### src/rtl/fpu_pkg.sv
// Shared FPU memory-side constants and types, common to the arbiter and the FPU controller.
package fpu_pkg;

  localparam int unsigned BEAT_BYTES       = 32'd64;
  localparam int unsigned BURST_BEATS      = 32'd8;
  localparam int unsigned MEM_BUFFER_WIDTH = BEAT_BYTES * BURST_BEATS;
  localparam int unsigned BEAT_IDX_W       = $clog2(BURST_BEATS);

  typedef logic [BEAT_IDX_W-1:0] beat_idx_t;

  typedef enum logic [1:0] {
    ARB_IDLE = 2'd0,
    ARB_RD   = 2'd1,
    ARB_WR   = 2'd2,
    ARB_CFG  = 2'd3
  } arb_state_e;

  typedef enum logic {
    GRANT_RD = 1'b0,
    GRANT_WR = 1'b1
  } grant_e;

  function automatic logic [31:0] beat_addr(input logic [31:0] base, input beat_idx_t idx);
    return base + (32'(idx) * BEAT_BYTES);
  endfunction

endpackage

### src/rtl/fpu_mem_arbiter_if.sv
// Request/memory/buffer signals between the FPU controller, the arbiter and the memory port.
interface fpu_mem_arbiter_if;
  import fpu_pkg::*;

  logic        request_read;
  logic [31:0] read_address;
  logic        request_write;
  logic [31:0] write_address;
  logic        cfg_req;
  logic [31:0] cfg_addr;
  logic        mem_ack;
  logic        making_request;
  logic        mem_req;
  logic        mem_we;
  logic [31:0] mem_addr;
  logic        rd_buf_we;
  logic        wr_buf_re;
  beat_idx_t   beat_idx;
  logic        cfg_valid;
  logic        req_overflow;

  modport master (
    input  request_read, read_address, request_write, write_address,
           cfg_req, cfg_addr, mem_ack,
    output making_request, mem_req, mem_we, mem_addr, rd_buf_we,
           wr_buf_re, beat_idx, cfg_valid, req_overflow
  );

  modport slave (
    output request_read, read_address, request_write, write_address,
           cfg_req, cfg_addr, mem_ack,
    input  making_request, mem_req, mem_we, mem_addr, rd_buf_we,
           wr_buf_re, beat_idx, cfg_valid, req_overflow
  );

endinterface

### src/rtl/fpu_req_latch.sv
// Turns a request pulse into a pending bit with a captured address; a pulse that arrives
// while the same request is pending or being served is dropped and flagged as overflow.
module fpu_req_latch (
  input  logic        clk,
  input  logic        rst_n,
  input  logic        req_i,
  input  logic [31:0] addr_i,
  input  logic        active_i,
  input  logic        clr_i,
  output logic        pending_o,
  output logic [31:0] addr_o,
  output logic        overflow_o
);

  logic        pending_q, pending_d;
  logic [31:0] addr_q, addr_d;
  logic        overflow_q, overflow_d;

  always_comb begin
    pending_d  = pending_q;
    addr_d     = addr_q;
    overflow_d = overflow_q;
    if (clr_i) begin
      pending_d = 1'b0;
    end else begin
      pending_d = pending_q;
    end
    // Address stays frozen while pending or active so the burst base cannot move under it.
    if (req_i && !pending_q && !active_i) begin
      pending_d = 1'b1;
      addr_d    = addr_i;
    end else if (req_i) begin
      overflow_d = 1'b1;
    end else begin
      overflow_d = overflow_q;
    end
  end

  always_ff @(posedge clk or negedge rst_n) begin
    if (!rst_n) begin
      pending_q  <= 1'b0;
      addr_q     <= 32'h0000_0000;
      overflow_q <= 1'b0;
    end else begin
      pending_q  <= pending_d;
      addr_q     <= addr_d;
      overflow_q <= overflow_d;
    end
  end

  assign pending_o  = pending_q;
  assign addr_o     = addr_q;
  assign overflow_o = overflow_q;

endmodule

### src/rtl/fpu_mem_arbiter.sv
// Arbitrates read-buffer fill, write-buffer drain and config accesses onto the single memory
// port, issuing fixed BURST_BEATS-beat bursts for the buffers and single beats for config.
module fpu_mem_arbiter
  import fpu_pkg::*;
(
  input  logic              clk,
  input  logic              rst_n,
  fpu_mem_arbiter_if.master bus
);

  localparam beat_idx_t LAST_BEAT = beat_idx_t'(BURST_BEATS - 32'd1);

  arb_state_e  state_q, state_d;
  beat_idx_t   beat_q, beat_d;
  grant_e      last_grant_q, last_grant_d;

  logic        rd_pend_s, wr_pend_s, cfg_pend_s;
  logic        rd_clr_s, wr_clr_s, cfg_clr_s;
  logic [31:0] rd_base_s, wr_base_s, cfg_base_s;
  logic        rd_ovf_s, wr_ovf_s, cfg_ovf_s;

  fpu_req_latch u_rd_latch (
    .clk(clk), .rst_n(rst_n), .req_i(bus.request_read), .addr_i(bus.read_address),
    .active_i(state_q == ARB_RD), .clr_i(rd_clr_s),
    .pending_o(rd_pend_s), .addr_o(rd_base_s), .overflow_o(rd_ovf_s)
  );

  fpu_req_latch u_wr_latch (
    .clk(clk), .rst_n(rst_n), .req_i(bus.request_write), .addr_i(bus.write_address),
    .active_i(state_q == ARB_WR), .clr_i(wr_clr_s),
    .pending_o(wr_pend_s), .addr_o(wr_base_s), .overflow_o(wr_ovf_s)
  );

  fpu_req_latch u_cfg_latch (
    .clk(clk), .rst_n(rst_n), .req_i(bus.cfg_req), .addr_i(bus.cfg_addr),
    .active_i(state_q == ARB_CFG), .clr_i(cfg_clr_s),
    .pending_o(cfg_pend_s), .addr_o(cfg_base_s), .overflow_o(cfg_ovf_s)
  );

  always_comb begin
    state_d      = state_q;
    beat_d       = beat_q;
    last_grant_d = last_grant_q;
    rd_clr_s     = 1'b0;
    wr_clr_s     = 1'b0;
    cfg_clr_s    = 1'b0;
    case (state_q)
      // Grants happen only from IDLE, so an active burst is never preempted.
      ARB_IDLE: begin
        beat_d = beat_idx_t'(0);
        if (cfg_pend_s) begin
          state_d   = ARB_CFG;
          cfg_clr_s = 1'b1;
        end else if (rd_pend_s && (!wr_pend_s || last_grant_q == GRANT_WR)) begin
          state_d      = ARB_RD;
          rd_clr_s     = 1'b1;
          last_grant_d = GRANT_RD;
        end else if (wr_pend_s) begin
          state_d      = ARB_WR;
          wr_clr_s     = 1'b1;
          last_grant_d = GRANT_WR;
        end else begin
          state_d = ARB_IDLE;
        end
      end
      ARB_RD, ARB_WR: begin
        if (bus.mem_ack && beat_q == LAST_BEAT) begin
          state_d = ARB_IDLE;
          beat_d  = beat_idx_t'(0);
        end else if (bus.mem_ack) begin
          beat_d = beat_q + beat_idx_t'(1);
        end else begin
          beat_d = beat_q;
        end
      end
      ARB_CFG: begin
        if (bus.mem_ack) begin
          state_d = ARB_IDLE;
        end else begin
          state_d = ARB_CFG;
        end
      end
      default: begin
        state_d = ARB_IDLE;
        beat_d  = beat_idx_t'(0);
      end
    endcase
  end

  always_ff @(posedge clk or negedge rst_n) begin
    if (!rst_n) begin
      state_q      <= ARB_IDLE;
      beat_q       <= beat_idx_t'(0);
      last_grant_q <= GRANT_WR;
    end else begin
      state_q      <= state_d;
      beat_q       <= beat_d;
      last_grant_q <= last_grant_d;
    end
  end

  always_comb begin
    bus.mem_addr = 32'h0000_0000;
    case (state_q)
      ARB_RD:  bus.mem_addr = beat_addr(rd_base_s, beat_q);
      ARB_WR:  bus.mem_addr = beat_addr(wr_base_s, beat_q);
      ARB_CFG: bus.mem_addr = cfg_base_s;
      default: bus.mem_addr = 32'h0000_0000;
    endcase
  end

  assign bus.mem_req        = (state_q != ARB_IDLE);
  assign bus.mem_we         = (state_q == ARB_WR);
  assign bus.rd_buf_we      = (state_q == ARB_RD) && bus.mem_ack;
  assign bus.wr_buf_re      = (state_q == ARB_WR);
  assign bus.beat_idx       = beat_q;
  assign bus.cfg_valid      = (state_q == ARB_CFG) && bus.mem_ack;
  assign bus.making_request = rd_pend_s | wr_pend_s | cfg_pend_s | (state_q != ARB_IDLE);
  assign bus.req_overflow   = rd_ovf_s | wr_ovf_s | cfg_ovf_s;

endmodule

### src/flat_wrapper.sv
// flat-port wrapper written by rule: the top's interface ports become plain ports
module fpu_mem_arbiter_flat import fpu_pkg::*;
  (clk, rst_n, bus_request_read, bus_read_address, bus_request_write, bus_write_address, bus_cfg_req, bus_cfg_addr, bus_mem_ack, bus_making_request, bus_mem_req, bus_mem_we, bus_mem_addr, bus_rd_buf_we, bus_wr_buf_re, bus_beat_idx, bus_cfg_valid, bus_req_overflow);
  fpu_mem_arbiter_if bus_i ();
  input  logic clk;
  input  logic rst_n;
  input wire logic [$bits(bus_i.request_read)-1:0] bus_request_read;
  input wire logic [$bits(bus_i.read_address)-1:0] bus_read_address;
  input wire logic [$bits(bus_i.request_write)-1:0] bus_request_write;
  input wire logic [$bits(bus_i.write_address)-1:0] bus_write_address;
  input wire logic [$bits(bus_i.cfg_req)-1:0] bus_cfg_req;
  input wire logic [$bits(bus_i.cfg_addr)-1:0] bus_cfg_addr;
  input wire logic [$bits(bus_i.mem_ack)-1:0] bus_mem_ack;
  output wire logic [$bits(bus_i.making_request)-1:0] bus_making_request;
  output wire logic [$bits(bus_i.mem_req)-1:0] bus_mem_req;
  output wire logic [$bits(bus_i.mem_we)-1:0] bus_mem_we;
  output wire logic [$bits(bus_i.mem_addr)-1:0] bus_mem_addr;
  output wire logic [$bits(bus_i.rd_buf_we)-1:0] bus_rd_buf_we;
  output wire logic [$bits(bus_i.wr_buf_re)-1:0] bus_wr_buf_re;
  output wire logic [$bits(bus_i.beat_idx)-1:0] bus_beat_idx;
  output wire logic [$bits(bus_i.cfg_valid)-1:0] bus_cfg_valid;
  output wire logic [$bits(bus_i.req_overflow)-1:0] bus_req_overflow;
  assign bus_i.request_read = bus_request_read;
  assign bus_i.read_address = bus_read_address;
  assign bus_i.request_write = bus_request_write;
  assign bus_i.write_address = bus_write_address;
  assign bus_i.cfg_req = bus_cfg_req;
  assign bus_i.cfg_addr = bus_cfg_addr;
  assign bus_i.mem_ack = bus_mem_ack;
  assign bus_making_request = bus_i.making_request;
  assign bus_mem_req = bus_i.mem_req;
  assign bus_mem_we = bus_i.mem_we;
  assign bus_mem_addr = bus_i.mem_addr;
  assign bus_rd_buf_we = bus_i.rd_buf_we;
  assign bus_wr_buf_re = bus_i.wr_buf_re;
  assign bus_beat_idx = bus_i.beat_idx;
  assign bus_cfg_valid = bus_i.cfg_valid;
  assign bus_req_overflow = bus_i.req_overflow;
  fpu_mem_arbiter u_core (.clk(clk), .rst_n(rst_n), .bus(bus_i));
endmodule
### config.mk
export PLATFORM = asap7
export DESIGN_NAME = fpu_mem_arbiter_flat
export DESIGN_NICKNAME = d
export VERILOG_FILES = /design/src/rtl/fpu_pkg.sv /design/src/rtl/fpu_mem_arbiter_if.sv /design/src/rtl/fpu_req_latch.sv /design/src/rtl/fpu_mem_arbiter.sv /design/src/flat_wrapper.sv
export SDC_FILE = /design/constraint.sdc
export NUM_CORES = 1
export LEC_CHECK = 0
export BUFFER_PORTS_ARGS = -buffer_cell BUFx2_ASAP7_75t_R
export CORE_ASPECT_RATIO = 0.8
export CORE_MARGIN = 1.2
export CORE_UTILIZATION = 50
export CORNER = TC
export CTS_CLUSTER_SIZE = 30
export DETAILED_ROUTE_END_ITERATION = 6
export GPL_ROUTABILITY_DRIVEN = 0
export PLACE_DENSITY_LB_ADDON = 0.15
export REMOVE_ABC_BUFFERS = 1
export SKIP_LAST_GASP = 1
export SLEW_MARGIN = 30
export SYNTH_ARGS = -nofsm -noshare
export SYNTH_HDL_FRONTEND = slang
export SYNTH_SLANG_ARGS = --single-unit
### constraint.sdc
# times in ps, capacitances in fF
create_clock -name clk -period 505 [get_ports clk]
set_clock_uncertainty 20 [all_clocks]
set_input_delay 101 -clock clk [delete_from_list [all_inputs] [get_ports clk]]
set_output_delay 101 -clock clk [all_outputs]
set_load 2 [all_outputs]
==> out/metrics.sh <==
TIMING.SLEW.HEADROOM_PCT=32.09
DESIGN_POWER_TOTAL_mW=1.790
DETAIL_ROUTE.FIRST_PASS.ITERATIONS=4
POST-ROUTE-PERIOD-UTIL_PCT=113.1
CLK_PIN_SLEW_WORST_PATHS_PS=34
POST_ROUTE_CELLS_DRIVE_ABOVE_1_SHARE_PCT=32.00
ASYNCSETRESETFLOPFRACSYNTH_PCT=100.0
DIE-WIDTH_MICRONS=17.44
GLOBAL_ROUTE.OVERFLOW_TOTAL=0
NATURE_OF_THE_CRITICAL_PATH_STARTPOINT='register'
POST-ROUTE-UTIL_PCT=64.42
ROUTED-VIA-COUNT=7335
INTERNAL_POWER_mW=1.024
YS_SEQ_AREA_SHARE_PCT=45.26
SEQUENTIALPOWERSHARE_PCT=30.6
ROUTED_WIRE_LENGTH_PER_INSTANCE_MICRONS=2.257
CRITPATHSLOWESTCELL='DFFASRHQNx1_ASAP7_75t_R'
TIMING_MAX_TRANSITION_VIOLATIONS_FINAL=0
CTS_ROOT_BUF='BUFx4_ASAP7_75t_R'
FINALSETUPVIOLCOUNT=24
CTSHOLDBUFFERS=0
FINAL_CELL_MIX='AO21x1_ASAP7_75t_R, BUFx2_ASAP7_75t_R, DFFASRHQNx1_ASAP7_75t_R, TIEHIx1_ASAP7_75t_R, NOR2x1_ASAP7_75t_R'
REG2REG_SLACK_PS=97
FIRST_ITER_VIOLATIONS=129
PLACE_HPWL_MICRONS=1675
CLOCK_SINK_COUNT=108
FINAL_NETS=1024
POSTSYNTHREGISTERBITS=108
BUFFERS_FROM_CLOCK_ROOT_TO_SINK_AT_MOST=2
GRT_FIRST_PASS_WIRELENGTH_MICRONS=3508
HP-START='bus_cfg_req'
CRITICAL_PATH.ENDPOINT_TYPE='output pin'
DPL_CELL_AREA_SQ_UM=107.9
AVGSYNTHCELLAREA_SQ_UM=0.1427
POWER.SWITCHING_FRACTION_PCT=42.80
FIRST_GLOBAL_VIAS=6803
ANT_NETS=0
ARRIVAL_PS=450
HTREEDEPTH=3
HOLD_PATH_CLASS='in -> reg'
PEAKVDDDROP_mV=5.149
DIE_HEIGHT_MICRONS=14.43
YOSYSWARNINGCOUNT=1
AREA_GROWTH_PCT=26.56
FIN_CRIT_PS=571.2
CRITICAL_PATH.CELL_CHAIN='BUFx6f, BUFx12f, OR3x1, AND5x1, OA221x2, OA211x2, AND2x4, OA211x2, OR3x1, BUFx3'
NETLIST-CELL-TYPE-COUNT=40
CLK-INSERTION-DELAY-LATE_PS=70
P_SWITCHING_mW=0.7662
AVGVIACOUNTPERCELL=7.241
REMAINING_DRC_ERRORS=0
FINAL_CELL_COUNT_NO_FILL=1013
WORST_PIN_SLEW_PS=217.3
SYNTHESIS.INSTANCES=634
FIN_WORST_HOLD_SLACK_PS=22.69
FLOORPLAN.INITIALDENSITY_PCT=50.90
CELLLEAKAGEPOWER_nW=78.05
SYNTH-MAIN-FF-CELL='DFFASRHQNx1_ASAP7_75t_R'
PLACE.PORT_BUFFERS=143
OUTCOME='finished, violations left'
ANTENNA_DIODE_COUNT=0
NUMBER_OF_TOP_LEVEL_DESIGN_PORTS=144
FIN_TNS_SETUP_PS=-1098
TIMING.MAX_CAP.VIOLATIONS=0
FAILED_CHECKS='setup timing'
CP-STARTPOINT='u_core.state_q[1]'
PRECTSSETUPSLACK_PS=-3.172
DESIGN.DIE.AREA_SQ_UM=251.6
WORSTPATHMAXFANOUT=6
ACHIEVABLE-FREQUENCY_MHz=1751
GRT_START_MAX_NET_PINS=56
GRT_SETUP_UNREPAIRED='yes'
CTS-BUFFERS-INSERTED=9
FINAL_COMMON_CELL='AO21x1_ASAP7_75t_R'
OVERALL_GLOBAL_ROUTING_USAGE_PCT=10.93
TOTAL_NUMBER_OF_PLACEMENT_ROWS=44
ENDPOINTS_FAILING_HOLD=0
CRITPATHKIND='reg -> out'
FINAL_AREA_SQ_UM=114.5
PLACED_CELLS_INCL_TAPS=964
CLKPWRFRAC_PCT=7.6
FF_LATCH_AREA_SQ_UM=40.94
PWR-SHARE-COMB_PCT=61.9
CORE_AREA_SQ_UM=177.7
SYNTH.CELL_AREA_SQ_UM=90.45
SLOWEST_CELL_DELAY_ON_CRITICAL_PATH_PS=66
WORSTPATHREQUIRED_PS=384
TRITONCTS='built'
SETUP_SLACK_PS=-66.20
REG2REG_FROM='u_core.state_q[1]'
POWER.DENSITY_CELL_AREA_nW_PER_UM2=15640
N_FILL_CELL=961
MULTIINPUTGATEAREA_SQ_UM=45.14
DRT_WIRELENGTH_MICRONS=2286
-- routing by layer --
| layer | vias to the layer above | GRT usage, % | wire length [microns] |
|---|---|---|---|
| M1 | 2637 | - | - |
| M2 | 3984 | 26.27 | 829 |
| M3 | 603 | 20.99 | 1071 |
| M4 | 111 | 3.366 | 296 |
| M5 | 0 | 3.015 | 88 |
| M6 | 0 | 0 | 0 |
| M7 | - | 0 | 0 |
-- critical path, delay by kind of cell (launching register included) --
| family | cells | cell delay [ps] |
|---|---|---|
| buffers and inverters | 3 | 67 |
| AO/OA/AOI/OAI | 3 | 122 |
| AND/OR/NAND/NOR | 4 | 123 |
| flip-flops | 1 | 66 |
-- cell families (layout without fill, tap and decap cells) --
group / Yosys count / in the layout / synth area share, %
AND/OR/NAND/NOR: 223 / 223 / 22.08
AO/OA/AOI/OAI: 215 / 215 / 24.34
flip-flops: 108 / 108 / 45.26
buffers and inverters: 73 / 257 / 5.706
XOR/XNOR: 13 / 13 / 2.337
adder cells (fa/ha/maj): 1 / 1 / 0.2257
other: 1 / 108 / 0.04836
-- cell usage after synthesis, types with 2 or more instances --
library cell	instances	share of area [%]
AO21x1_ASAP7_75t_R	134	13
DFFASRHQNx1_ASAP7_75t_R	108	45
NOR2x1_ASAP7_75t_R	105	10
BUFx2_ASAP7_75t_R	37	3.0
AND3x1_ASAP7_75t_R	33	3.2
INVx1_ASAP7_75t_R	25	1.2
NAND2x1_ASAP7_75t_R	23	2.2
AND2x2_ASAP7_75t_R	19	1.8
OAI21x1_ASAP7_75t_R	19	2.5
OAI22x1_ASAP7_75t_R	16	2.6
OR3x1_ASAP7_75t_R	15	1.5
AOI21x1_ASAP7_75t_R	14	1.8
OR2x2_ASAP7_75t_R	11	1.1
XNOR2x2_ASAP7_75t_R	10	1.8
OR4x1_ASAP7_75t_R	8	0.90
AO32x1_ASAP7_75t_R	7	0.90
OA211x2_ASAP7_75t_R	7	0.90
OA21x2_ASAP7_75t_R	7	0.79
AO221x1_ASAP7_75t_R	6	0.97
BUFx6f_ASAP7_75t_R	4	0.64
AND4x1_ASAP7_75t_R	3	0.34
BUFx3_ASAP7_75t_R	3	0.29
AND5x1_ASAP7_75t_R	2	0.26
NAND2x2_ASAP7_75t_R	2	0.32
-- state kept, by name (all words and copies together), names as in the netlist --
signal and flops:
u_core.u_cfg_latch.addr_o 32, u_core.u_rd_latch.addr_o 32, u_core.u_wr_latch.addr_o 32, u_core.bus.beat_idx 3
u_core.state_q 2, u_core.last_grant_q 1, u_core.u_cfg_latch.overflow_o 1, u_core.u_cfg_latch.pending_o 1
u_core.u_rd_latch.overflow_o 1, u_core.u_rd_latch.pending_o 1, u_core.u_wr_latch.overflow_o 1, u_core.u_wr_latch.pending_o 1
-- final timing paths --
| check | depth (start not counted) | to |
|---|---|---|
| max reg2reg | 10 | u_core.u_rd_latch.addr_o[26] |
| min | 3 | u_core.u_cfg_latch.overflow_o |
| min reg2reg | 1 | u_core.u_cfg_latch.overflow_o |
| max | 10 | bus_mem_addr[31] |
| max in group asynchronous | 2 | u_core.u_wr_latch.addr_o[0] |
| min in group asynchronous | 1 | u_core.u_cfg_latch.addr_o[18] |
-- layout make-up --
class	count	share of cell area, %
Sequential cell	108	35.76
Clock buffer	9	0.8023
Clock inverter	6	0.9934
Inverter	28	1.223
Timing Repair Buffer	212	15.33
Timing Repair inverter	2	0.08915
Tap cell	88	2.241
Multi-Input combinational cell	452	39.43
Tie cell	108	4.126
-- power by group through the flow --
stage,clock network (mW),registers (mW),logic (mW)
floorplan,0,0.557,0.736
global placement,0,0.556,0.989
detailed placement,0,0.557,1.00
CTS,0.137,0.546,1.07
global route,0.145,0.555,1.15
finish,0.136,0.547,1.11
-- timing repair --
item	4_1_cts	5_1_grt
setup endpoints to repair	25	26
gates resized for setup	21	18
setup buffers	20	12
cloned	3	1
pin swaps	14	28
Power figures use the tool's default switching activity.
